**config.mk**
```make
export PLATFORM = ihp-sg13g2
export DESIGN_NAME = pingpong_mem_ctrl
export DESIGN_NICKNAME = d
export VERILOG_FILES = /design/src/rtl/pingpong_mem_ctrl.sv
export SDC_FILE = /design/constraint.sdc
export NUM_CORES = 1
export LEC_CHECK = 0
export CORE_MARGIN = 20
export CORE_UTILIZATION = 28
export DETAILED_ROUTE_END_ITERATION = 7
export DONT_BUFFER_PORTS = 1
export PLACE_DENSITY = 0.48
export SYNTH_ARGS = -nofsm -noshare
export SYNTH_HDL_FRONTEND = slang
export SYNTH_SLANG_ARGS = --single-unit
```
**constraint.sdc**
```tcl
create_clock -name clk_clk -period 1.63 [get_ports clk_clk]
set_clock_uncertainty 0.2 [all_clocks]
set_input_delay 0.163 -clock clk_clk [delete_from_list [all_inputs] [get_ports clk_clk]]
set_output_delay 0.163 -clock clk_clk [all_outputs]
set_load 0.01 [all_outputs]
```
**src/rtl/pingpong_mem_ctrl.sv**
```systemverilog
// Ping-pong sample buffer between a producer and a 1-cycle-latency reader.
// Two on-chip memory banks alternate between fill and drain.
//
// Ports:
//   clk_clk, reset_reset_n    : clock, async active-low reset
//   flush                     : sync clear of pointers and full flags
//   wr_valid/wr_data/wr_ready : producer sample handshake
//   rd_req/rd_valid/rd_data   : consumer request and 1-cycle response
//   underrun, underrun_cnt    : miss pulse and saturating miss count
//   bank_full                 : per-bank full flags
//   m0_*, m1_*                : on-chip memory slave ports
module pingpong_mem_ctrl #(
  parameter int DEPTH = 256
) (
  input  logic        clk_clk,
  input  logic        reset_reset_n,
  input  logic        flush,
  input  logic        wr_valid,
  input  logic [15:0] wr_data,
  output logic        wr_ready,
  input  logic        rd_req,
  output logic        rd_valid,
  output logic [15:0] rd_data,
  output logic        underrun,
  output logic [15:0] underrun_cnt,
  output logic [1:0]  bank_full,
  output logic [7:0]  m0_address,
  output logic        m0_chipselect,
  output logic        m0_write,
  output logic [15:0] m0_writedata,
  output logic [1:0]  m0_byteenable,
  output logic        m0_clken,
  input  logic [15:0] m0_readdata,
  output logic [7:0]  m1_address,
  output logic        m1_chipselect,
  output logic        m1_write,
  output logic [15:0] m1_writedata,
  output logic [1:0]  m1_byteenable,
  output logic        m1_clken,
  input  logic [15:0] m1_readdata
);

  localparam logic [7:0] LAST = 8'(DEPTH - 1);

  logic        wr_bank;
  logic        rd_bank;
  logic [7:0]  wr_addr;
  logic [7:0]  rd_addr;
  logic [1:0]  full_q;
  logic [1:0]  full_nxt;
  logic        rd_pend;
  logic        rd_sel;
  logic        miss_q;
  logic [15:0] cnt_q;

  logic wr_xfer;
  logic rd_acc;
  logic rd_miss;
  logic wr_last;
  logic rd_last;

  // Gating with reset keeps every strobe low while reset is held,
  // without waiting for a clock edge.
  assign wr_ready = reset_reset_n & ~full_q[wr_bank] & ~flush;
  assign wr_xfer  = wr_valid & wr_ready;
  assign rd_acc   = reset_reset_n & rd_req
                  & full_q[rd_bank] & ~flush;
  assign rd_miss  = reset_reset_n & rd_req & ~rd_acc;
  assign wr_last  = wr_xfer & (wr_addr == LAST);
  assign rd_last  = rd_acc & (rd_addr == LAST);

  // Set and clear always hit different banks, so both apply.
  always_comb begin
    full_nxt = full_q;
    if (wr_last) full_nxt[wr_bank] = 1'b1;
    if (rd_last) full_nxt[rd_bank] = 1'b0;
  end

  always_ff @(posedge clk_clk or negedge reset_reset_n) begin
    if (!reset_reset_n) begin
      wr_bank <= 1'b0;
      rd_bank <= 1'b0;
      wr_addr <= '0;
      rd_addr <= '0;
      full_q  <= '0;
      rd_pend <= 1'b0;
      rd_sel  <= 1'b0;
      miss_q  <= 1'b0;
      cnt_q   <= '0;
    end else begin
      // A read already issued still returns its data across a flush.
      rd_pend <= rd_acc;
      miss_q  <= rd_miss;
      if (rd_acc) rd_sel <= rd_bank;
      if (rd_miss && cnt_q != 16'hFFFF)
        cnt_q <= cnt_q + 16'd1;
      if (flush) begin
        wr_bank <= 1'b0;
        rd_bank <= 1'b0;
        wr_addr <= '0;
        rd_addr <= '0;
        full_q  <= '0;
      end else begin
        full_q <= full_nxt;
        if (wr_last) begin
          wr_addr <= '0;
          wr_bank <= ~wr_bank;
        end else if (wr_xfer) begin
          wr_addr <= wr_addr + 8'd1;
        end
        if (rd_last) begin
          rd_addr <= '0;
          rd_bank <= ~rd_bank;
        end else if (rd_acc) begin
          rd_addr <= rd_addr + 8'd1;
        end
      end
    end
  end

  assign rd_valid     = rd_pend | miss_q;
  assign rd_data      = rd_pend ? (rd_sel ? m1_readdata
                                          : m0_readdata)
                                : 16'h0000;
  assign underrun     = miss_q;
  assign underrun_cnt = cnt_q;
  assign bank_full    = full_q;

  assign m0_clken      = 1'b1;
  assign m1_clken      = 1'b1;
  assign m0_byteenable = 2'b11;
  assign m1_byteenable = 2'b11;

  logic wr0, wr1, rd0, rd1;
  assign wr0 = wr_xfer & ~wr_bank;
  assign wr1 = wr_xfer &  wr_bank;
  assign rd0 = rd_acc  & ~rd_bank;
  assign rd1 = rd_acc  &  rd_bank;

  always_comb begin
    m0_chipselect = wr0 | rd0;
    m0_write      = wr0;
    m0_writedata  = wr0 ? wr_data : 16'h0000;
    m0_address    = 8'h00;
    if (wr0)      m0_address = wr_addr;
    else if (rd0) m0_address = rd_addr;
  end

  always_comb begin
    m1_chipselect = wr1 | rd1;
    m1_write      = wr1;
    m1_writedata  = wr1 ? wr_data : 16'h0000;
    m1_address    = 8'h00;
    if (wr1)      m1_address = wr_addr;
    else if (rd1) m1_address = rd_addr;
  end

endmodule
```
# Word-level counts from Yosys, hierarchy flattened
# Cells that the tools add are included.
# classes
bitwise	24
n_shift	0
multipliers	0
n_eq_ne	3
mux	29
reduce_logical	7
addsub	3
magnitude_cmp	4
div_mod_pow	0
# ops
op	n
two-way mux 8 bit	10
two-way mux 16 bit	4
adder 16 x 1 -> 16 bit (second input constant)	1
adder 8 x 1 -> 8 bit (second input constant)	2
== test 8 bit (second input constant)	2
inequality test 16 bit (second input constant)	1
bitwise AND 1 bit	13
two-way mux 1 bit	10
two-way mux 2 bit	3
nonzero test 3 bit	2
inverter 1 bit	5
< comparator 1 x 2 -> 1 bit (second input constant)	2
nonzero test 2 bit	2
logical AND 1 bit	3
OR 1 bit	3
bitwise AND 2 bit	1
demux 1 bit (select 1 bit)	2
>= comparator 1 bit (second input constant)	2
inverter 2 bit	1
OR 2 bit	1
# totals
romBits	0
memories	0
ram_bits	0
ff_bits	39
input_bits	53
wordCells	79
latch_bits	0
output_inout_bits	95

# Logic depth before layout (Yosys ltp)
# Gate-level depths: netlist of the first run.
# logic_depth
ltp_word	11
ltp_mapped	7
mapped_depth_nobuf	6

# Worst setup path after synthesis of the first run
# Ideal clock, no wire load.
# synth_timing
kind	register to output
from	register wr_bank
to	output port m1_address[5]
t_required_ps	1267
path_buffers	2
t_arrival_ps	1014
stages_incl_launch_ff	8
path_slack_ps	253
path_cell_list	dfrbpq_1 -> mux2_1 -> nor3_1 -> and2_1 -> buf_8 -> buf_8 -> a22oi_1 -> inv_1
# synth_via
elab_chain_len	8
# synth_rtl
element	line_no	rtl
from (decl)	45	logic wr_bank;
from (signal assigned)	107	wr_bank <= ~wr_bank;
two-way mux 1 bit (implied by the code) (2 in a row)	64	assign wr_ready = reset_reset_n & ~full_q[wr_bank] & ~flush;
inverter 1 bit	64	
bitwise AND 1 bit (2 in a row)	64	
bitwise AND 1 bit	65	assign wr_xfer = wr_valid & wr_ready;
bitwise AND 1 bit (*)	136	assign wr1 = wr_xfer & wr_bank;
two-way mux 8 bit (*)	154	if (wr1) m1_address = wr_addr;
to (decl)	34	output logic [7:0] m1_address,
# Every way passes the cells marked *; elsewhere a longest branch is shown, timed or not. The select of a mux whose other input is x is not followed.

# Worst setup path in the final report of the first run
# layout_timing
from	register wr_bank
to	register full_q[0], in the netlist bank_full[0]
# layout_via
elab_chain_len	11
word_cells_on_any_way	17
classes_between	order compare (2); mux (7); bitwise (7); reduce/logical (1)
# layout_rtl
element	line_no	rtl
two-way mux 1 bit (implied by the code) (2 in a row)	64	
inverter 1 bit	64	
bitwise AND 1 bit (2 in a row)	64	
bitwise AND 1 bit	65	
bitwise AND 1 bit	69	assign wr_last = wr_xfer & (wr_addr == LAST);
two-way mux 2 bit (*)	75	if (wr_last) full_nxt[wr_bank] = 1'b1;
bitwise AND 2 bit (no source line)	-	
two-way mux 2 bit (*)	76	if (rd_last) full_nxt[rd_bank] = 1'b0;
two-way mux 2 bit (*)	97	if (flush) begin
to (signal assigned)	104	full_q <= full_nxt;
to (decl)	49	logic [1:0] full_q;
# Marks and branches as above.
# A chain may end at the register's enable or synchronous reset.

==> results of run 1 <==
==> path summary, 6_finish.rpt <==
kind	to	slack (ns)	cells past startpoint
hold / removal	bank_full[0]	0.04	3
min in group asynchronous	bank_full[0]	0.43	2
max in group asynchronous	underrun	0.77	2
hold reg to reg	wr_bank	0.13	2
setup / recovery	bank_full[0]	0.05	6
setup reg to reg	bank_full[0]	0.05	6
==> power by group <==
group / internal (uW) / switching (uW)
Clock: 204 / 219
Combinational: 90.4 / 109
Sequential: 1390 / 39.3
Total: 1680 / 367
==> stage by stage <==
stage	area, um2	setup TNS (ns)	hold WS, ns	std cells
floorplan	4750	0	0.0600	310
global placement	4760	0	0.0354	318
detailed placement	4760	0	0.0346	318
CTS	5070	0	-0.167	341
global route	5240	-0.211	0.0311	350
finish	5240	0	0.0367	350
==> cells by family (layout without fill, tap and decap cells) <==
family          after synthesis  count (layout)  share of synthesized area (%)
simple gates                146             146                           28.7
buf+inv                      46              86                           8.62
flops                        39              39                           40.5
compound gates               29              29                           6.56
mux                          24              24                           9.31
xor+xnor                     20              20                           6.15
other cells                   1               6                          0.154
==> repair_timing <==
action | 4_1_cts | 5_1_grt
setup buffers | 5 | 5
hold buffers | 8 | 3
gates resized for setup | 5 | 17
hold endpoints to repair | 60 | 40
endpoints found under the setup margin | 42 | 37
pin swaps | 2 | 5
==> registers in the layout (all words and copies together) (netlist names) <==
register	count
wr_addr	8
rd_bank	1
bank_full	2
rd_pend	1
rd_addr	8
underrun_cnt	16
underrun	1
wr_bank	1
rd_sel	1
==> tightest hold or removal path, cell delays in order <==
cell,delay [ns]
nand3b_1,0.05
nor3_2,0.07
a221oi_1,0.11
==> cells in the mapped netlist (4+ instances only) <==
cell,instances
and2_1,52
dfrbpq_1,39
inv_1,25
nor2_1,25
mux2_1,22
a22oi_1,17
nand2_1,17
buf_1,13
nand3_1,12
nand4_1,12
xor2_1,11
xnor2_1,9
a21oi_1,7
buf_8,7
and3_1,4
nand2b_1,4
nor2b_1,4
or2_1,4
==> per-layer routing <==
| metal | wire length, um | global-route usage, % | vias to the layer above |
|---|---|---|---|
| Metal1 | - | - | 1126 |
| Metal2 | 5660 | 12.3 | 993 |
| Metal3 | 5610 | 8.58 | 17 |
| Metal4 | 49 | 0 | 0 |
| Metal5 | 0 | 0 | - |
==> layout make-up <==
cell class | instances | area, um2 | area share, %
clock buffer | 9 | 131 | 2.49
clock inverter | 1 | 5.44 | 0.104
inverter | 26 | 147 | 2.81
multi-input combinational | 219 | 2430 | 46.4
sequential | 39 | 1910 | 36.5
tie | 6 | 43.5 | 0.832
timing repair buffer | 50 | 568 | 10.8
==> results.toml, run 1 <==
[clocking]
root_buffer = "buf_4"
cts_htree_levels = 3
cts_made_buffers = 9
cts_tree = "done"
clock-sinks = 39
cts_max_path_buffers = 2
insertion_delay_ns = 0.23
path_clk_slew_ns = 0.04

[die]
row_count = 33
ios = 148
fp.dieArea_um2 = 28800
core_um2 = 16200
initial_utilization_pct = 29.2
num_tap_cells = 0
die_h_um = 170
die_width_um = 170

[timing]
timing.fmax_mhz = 634
setup_viol = 0
drv_fanout = 1
min_period_over_period_pct = 96.7
slew_viol_final = 0
worst_slew_pin_slew_ns = 0.296
final.min_clock_period_ns = 1.58
maxSlewHeadroom_pct = 88.2
timing.final.ws_setup_ns = 0.0532
finalHoldViolCount = 0

[worst_setup_path]
path_buf_inv = 1
critPathTopFamily = "simple AND/OR/NAND/NOR gates"
crit_type = "reg2reg"
slowest_delay_ns = 0.23
arrival_ns = 1.46
crit_path_max_fanout = 4
crit_path_start = "wr_bank"
worst_setup_path_end_kind = "flop"
startpoint_type = "flop"
path_cells = "mux2_2 -> buf_1 -> nor4_2 -> nand4_1 -> nand2b_1 -> a221oi_1"
cp_slowest_cell = "nand4_1"
critical_path_required_ns = 1.52
timing.rr.start = "wr_bank"

[pwr]
p_leak_uw = 0.703
vdd_ir_drop_max_v = 0.00359
powerDensity_nw_per_um2 = 391
power_uw = 2050

[yosys]
synth_warnings = 1
synth_top_area_share_pct = 40.5
synth_area_leaders = "dfrbpq_1, and2_1, mux2_1"
yosys.area.top_type = "dfrbpq_1"
syn_inst = 305
netlist_area_um2 = 4720
synth.distinct_cells = 31
synth-seq-cells = 39
yosysSeqAreaShare_pct = 40.5
synthFlopType = "dfrbpq_1"
syn_area_per_cell_um2 = 15.5

[drt]
vias_per_cell = 6.10
drt_pass1_iterations = 4
drcViolationCount = 0
wl_per_cell_um = 32.3
drtIter0Drc = 113
vias = 2136
wl_um = 11300
antenna_left = 0

[final_layout]
drive_above_1_share_pct = 12.9
n_fill_cell = 1074
final_common_cell = "and2_1"
nets = 404
syn2layout_area_growth_pct = 11.0
fin_util_pct = 32.4
layout_common_cells = "and2_1, dfrbpq_1, buf_1"
diodes = 0

[grt]
track_usage_pct = 5.10
grt_pass1_vias = 2193
grt_pass1_wl_um = 16300
antenna_found_initial = 0
grt_max_degree = 43
overflow = 0

[min_path]
hold_class = "in2reg"
min_from = "rd_req"

[place]
portBuffers = 0
place.gp.congestion = 0.578
dpl_worst_slack_ns = 0.0940
dp_hpwl_um = 8840

[run]
maxCapViolations = 0

[run_status]
run_status = "complete, but fails checks"
violations = "fanout limit"
No activity file was read; power rests on OpenSTA's default activity.
==> inputs of run 2 (changes only) <==
REMOVE_ABC_BUFFERS = 1   (was not set)
==> results.toml, run 2 (synthesized netlist as in run 1, its figures left out) <==
[drt]
vias_per_cell = 6.21
antenna_left = 0
drtIter0Drc = 101
vias = 2173
drt_pass1_iterations = 4
drcViolationCount = 0
wl_per_cell_um = 31.9
wl_um = 11200

[timing]
slew_viol_final = 0
final.min_clock_period_ns = 1.61
maxSlewHeadroom_pct = 83.5
timing.fmax_mhz = 621
drv_fanout = 1
worst_slew_pin_slew_ns = 0.414
min_period_over_period_pct = 98.7
setup_viol = 0
finalSetupTns_ns = 0
rsz0062_at_grt = "yes"
finalHoldViolCount = 0
timing.final.ws_setup_ns = 0.0207

[run_status]
violations = "fanout limit"
run_status = "complete, but fails checks"

[clocking]
root_buffer = "buf_4"
cts_max_path_buffers = 2
cts_made_buffers = 9
path_clk_slew_ns = 0.04
insertion_delay_ns = 0.23
cts_htree_levels = 3
clock-sinks = 39
cts_tree = "done"

[final_layout]
nets = 404
diodes = 0
layout_common_cells = "and2_1, dfrbpq_1, buf_1"
stdcell_count = 350
final_common_cell = "and2_1"
largest_reg_flops = 16
n_fill_cell = 1050
drive_above_1_share_pct = 15.4
syn2layout_area_growth_pct = 12.5

[pwr]
power_switching_uw = 362
powerDensity_nw_per_um2 = 385
vdd_ir_drop_max_v = 0.00184
p_leak_uw = 0.705
comb_power_share_pct = 9.7
power_frac_clock_pct = 20.5
swShare_pct = 17.7
seqPwrFrac_pct = 69.8
p_int_uw = 1680

[worst_setup_path]
path_cells = "mux2_2 -> nor3_2 -> and2_2 -> buf_8 -> buf_16 -> and2_2"
crit_path_max_fanout = 8
cp_slowest_cell = "and2_2"
slowest_delay_ns = 0.21
crit_path_frequent_cell = "and2_2"
crit_type = "reg2out"
worst_setup_path_end_kind = "output pin"
startpoint_type = "flop"
arrival_ns = 1.25
critical_path_required_ns = 1.27

[place]
dpl_worst_slack_ns = 0.0903
place.gp.congestion = 0.589
dp_hpwl_um = 8680
portBuffers = 0
placed_cells = 317

[grt]
grt_pass1_wl_um = 15900
track_usage_pct = 4.99
overflow = 0
antenna_found_initial = 0
grt_pass1_vias = 2136
grt_max_degree = 43

[die]
die_h_um = 170
initial_utilization_pct = 29.2
fp.dieArea_um2 = 28800
die_width_um = 170
core_um2 = 16200
num_tap_cells = 0
ios = 148
row_count = 33

[run]
maxCapViolations = 0

[min_path]
hold_class = "in2reg"
[run 2: changes by cell type in the layout (fill, tap and decap cells not counted), sizes merged]
cell,change
dlygate4sd3,+1
dlygate4sd2,-1
[run 2: worst paths after layout]
| path | slack [ns] | from | end | cells past startpoint |
|---|---|---|---|---|
| worst max-delay path | 0.02 | wr_bank | m1_writedata[15] | 6 |
| worst min-delay path | 0.04 | reset_reset_n | underrun_cnt[4] | 5 |
| min in group asynchronous | 0.40 | reset_reset_n | wr_addr[0] | 2 |
| worst max register to register | 0.05 | wr_bank | bank_full[1] | 7 |
| worst min register to register | 0.13 | underrun_cnt[3] | underrun_cnt[3] | 1 |
| max in group asynchronous | 0.79 | reset_reset_n | underrun_cnt[6] | 2 |
[run 2: cell type report]
class / count / area (um2) / share of cell area [%]
tie: 6 / 43.5 / 0.820
sequential: 39 / 1910 / 36.1
clock buffer: 9 / 131 / 2.46
timing repair buffer: 50 / 630 / 11.9
inverter: 26 / 160 / 3.01
clock inverter: 1 / 5.44 / 0.103
multi-input combinational: 219 / 2430 / 45.7
[run 2: per-stage QoR]
step	hold slack (ns)	area, um2	util [%]	power, uW
3_5_place_dp	0.0302	4790	29.6	1610
5_1_grt	0.0304	5310	32.8	2120
2_1_floorplan	0.0157	4490	-	1550
6_report	0.0392	5310	32.8	2040
3_3_place_gp	0.0300	4790	29.6	1610
4_1_cts	-0.163	5090	31.5	2050
[run 2: worst max-delay path, delay by kind of cell (launching register included)]
family,cells,cell delay (ns)
AND/OR/NAND/NOR,3,0.44
flip-flops,1,0.20
multiplexers,1,0.19
buffers and inverters,2,0.19
[run 2: power by group through the flow]
stage / clock [uW] / sequential (uW) / combinational, uW
3_5_place_dp: 0 / 1440 / 170
6_report: 419 / 1430 / 198
2_1_floorplan: 0 / 1460 / 86.2
5_1_grt: 466 / 1440 / 222
4_1_cts: 436 / 1430 / 181
3_3_place_gp: 0 / 1440 / 168
[run 2: layer usage]
metal | GRT usage (%) | vias up | wire length (um)
Metal1 | - | 1125 | -
Metal2 | 12.1 | 1027 | 5530
Metal3 | 8.28 | 21 | 5560
Metal4 | 0 | 0 | 85
Metal5 | 0 | - | 0
[run 2: repair_timing]
item	in CTS	in global routing
hold endpoints to repair	60	39
endpoints found under the setup margin	48	39
resized for setup	4	25
pin swaps	1	10
hold buffers	9	2
gates cloned	0	0
setup buffers	1	9
==> inputs of run 3 (changes only) <==
CAP_MARGIN = 15   (was not set)
HOLD_SLACK_MARGIN = 0.12   (was not set)
==> results.toml, run 3 (synthesized netlist as in run 1, its figures left out) <==
[grt]
antenna_found_initial = 0
grt_max_degree = 43
overflow = 0
grt_pass1_wl_um = 16000
grt_pass1_vias = 2164
track_usage_pct = 5.01

[timing]
rsz0062_at_grt = "yes"
drv_fanout = 1
slew_viol_final = 0
worst_slew_pin_slew_ns = 0.400
fin_hold_ws_ns = -0.210
finalHoldViolCount = 9
final.min_clock_period_ns = 1.61
setup_viol = 0
timing.fmax_mhz = 622
maxSlewHeadroom_pct = 84.0
finalSetupTns_ns = 0
min_period_over_period_pct = 98.6

[clocking]
cts_htree_levels = 3
path_clk_slew_ns = 0.04
cts_max_path_buffers = 2
cts_made_buffers = 9
clock-sinks = 39
cts_tree = "done"
root_buffer = "buf_4"
insertion_delay_ns = 0.23

[die]
initial_utilization_pct = 29.2
core_um2 = 16200
ios = 148
die_width_um = 170
num_tap_cells = 0
fp.dieArea_um2 = 28800
die_h_um = 170
row_count = 33

[worst_setup_path]
crit_path_max_fanout = 8
crit_type = "reg2out"
critical_path_required_ns = 1.27
worst_setup_path_end_kind = "output pin"
startpoint_type = "flop"
arrival_ns = 1.24

[drt]
drt_pass1_iterations = 4
drtIter0Drc = 86
antenna_left = 0
drcViolationCount = 0
wl_per_cell_um = 31.4
vias = 2213
vias_per_cell = 6.25
wl_um = 11100

[pwr]
powerDensity_nw_per_um2 = 376
p_leak_uw = 0.699
swShare_pct = 17.5
vdd_ir_drop_max_v = 0.00225
p_int_uw = 1690
comb_power_share_pct = 9.7
seqPwrFrac_pct = 69.8
power_uw = 2040
power_switching_uw = 358
power_frac_clock_pct = 20.5

[run_status]
violations = "hold timing, fanout limit"
run_status = "complete, but fails checks"

[run]
maxCapViolations = 0

[final_layout]
largest_reg_flops = 16
n_fill_cell = 1050
drive_above_1_share_pct = 15.5
layout_common_cells = "and2_1, dfrbpq_1, buf_1"
syn2layout_area_growth_pct = 15.2
nets = 408
diodes = 0
final_common_cell = "and2_1"

[place]
portBuffers = 0
dp_hpwl_um = 8680
place.gp.congestion = 0.589

[min_path]
hold_class = "in2reg"
## run 3: cell type report
type / count / area [um2] / area share [%]
clock inverters: 1 / 5.44 / 0.100
flip-flops and latches: 39 / 1910 / 35.2
tie cells: 6 / 43.5 / 0.802
repair buffers: 54 / 749 / 13.8
inverters: 26 / 160 / 2.94
multi-input cells: 219 / 2430 / 44.7
clock buffers: 9 / 131 / 2.40
## run 3: worst paths after layout
kind | cells after the start | endpoint | slack (ns) | startpoint
setup reg to reg | 7 | bank_full[1] | 0.05 | wr_bank
min in group asynchronous | 3 | wr_addr[0] | 0.44 | reset_reset_n
hold / removal | 1 | wr_bank | -0.21 | flush
max in group asynchronous | 3 | underrun_cnt[6] | 0.75 | reset_reset_n
hold reg to reg | 1 | underrun_cnt[3] | 0.13 | underrun_cnt[3]
setup / recovery | 6 | m1_writedata[15] | 0.02 | wr_bank
## run 3: power by group through the flow
stage                     combinational [uW]  clock [uW]  sequential [uW]
after floorplan                         86.2           0             1460
after global placement                   168           0             1440
after detailed placement                 170           0             1440
after CTS                                177         436             1430
after global routing                     221         466             1440
final                                    198         419             1430
## run 3: what timing repair did
action | 4_1_cts | 5_1_grt
hold endpoints to repair | 68 | 48
setup buffers | 1 | 8
pin swaps | 1 | 10
resized for setup | 4 | 25
hold buffers | 15 | 3
setup endpoints to repair | 48 | 40
## run 3: routing by layer
layer | track usage [%] | wire (um)
Metal3 | 8.30 | 5580
Metal5 | 0 | 0
Metal2 | 12.2 | 5390
Metal4 | 0 | 128
## run 3: per-stage QoR
stage / utilization [%] / instance area [um2] / setup WS (ns) / std cells
3_5_place_dp: 29.6 / 4790 / 0.0903 / 317
6_report: 33.6 / 5430 / 0.0233 / 354
5_1_grt: 33.6 / 5430 / -0.0639 / 354
3_3_place_gp: 29.6 / 4790 / 0.127 / 317
2_1_floorplan: - / 4490 / 0.119 / 290
4_1_cts: 32.1 / 5190 / 0.000593 / 343
## run 3: worst max-delay path: stages (launching register included)
cell	delay (ns)
dfrbpq_2	0.19
mux2_2	0.19
nor3_2	0.12
and2_2	0.21
buf_8	0.12
buf_16	0.07
and2_2	0.11
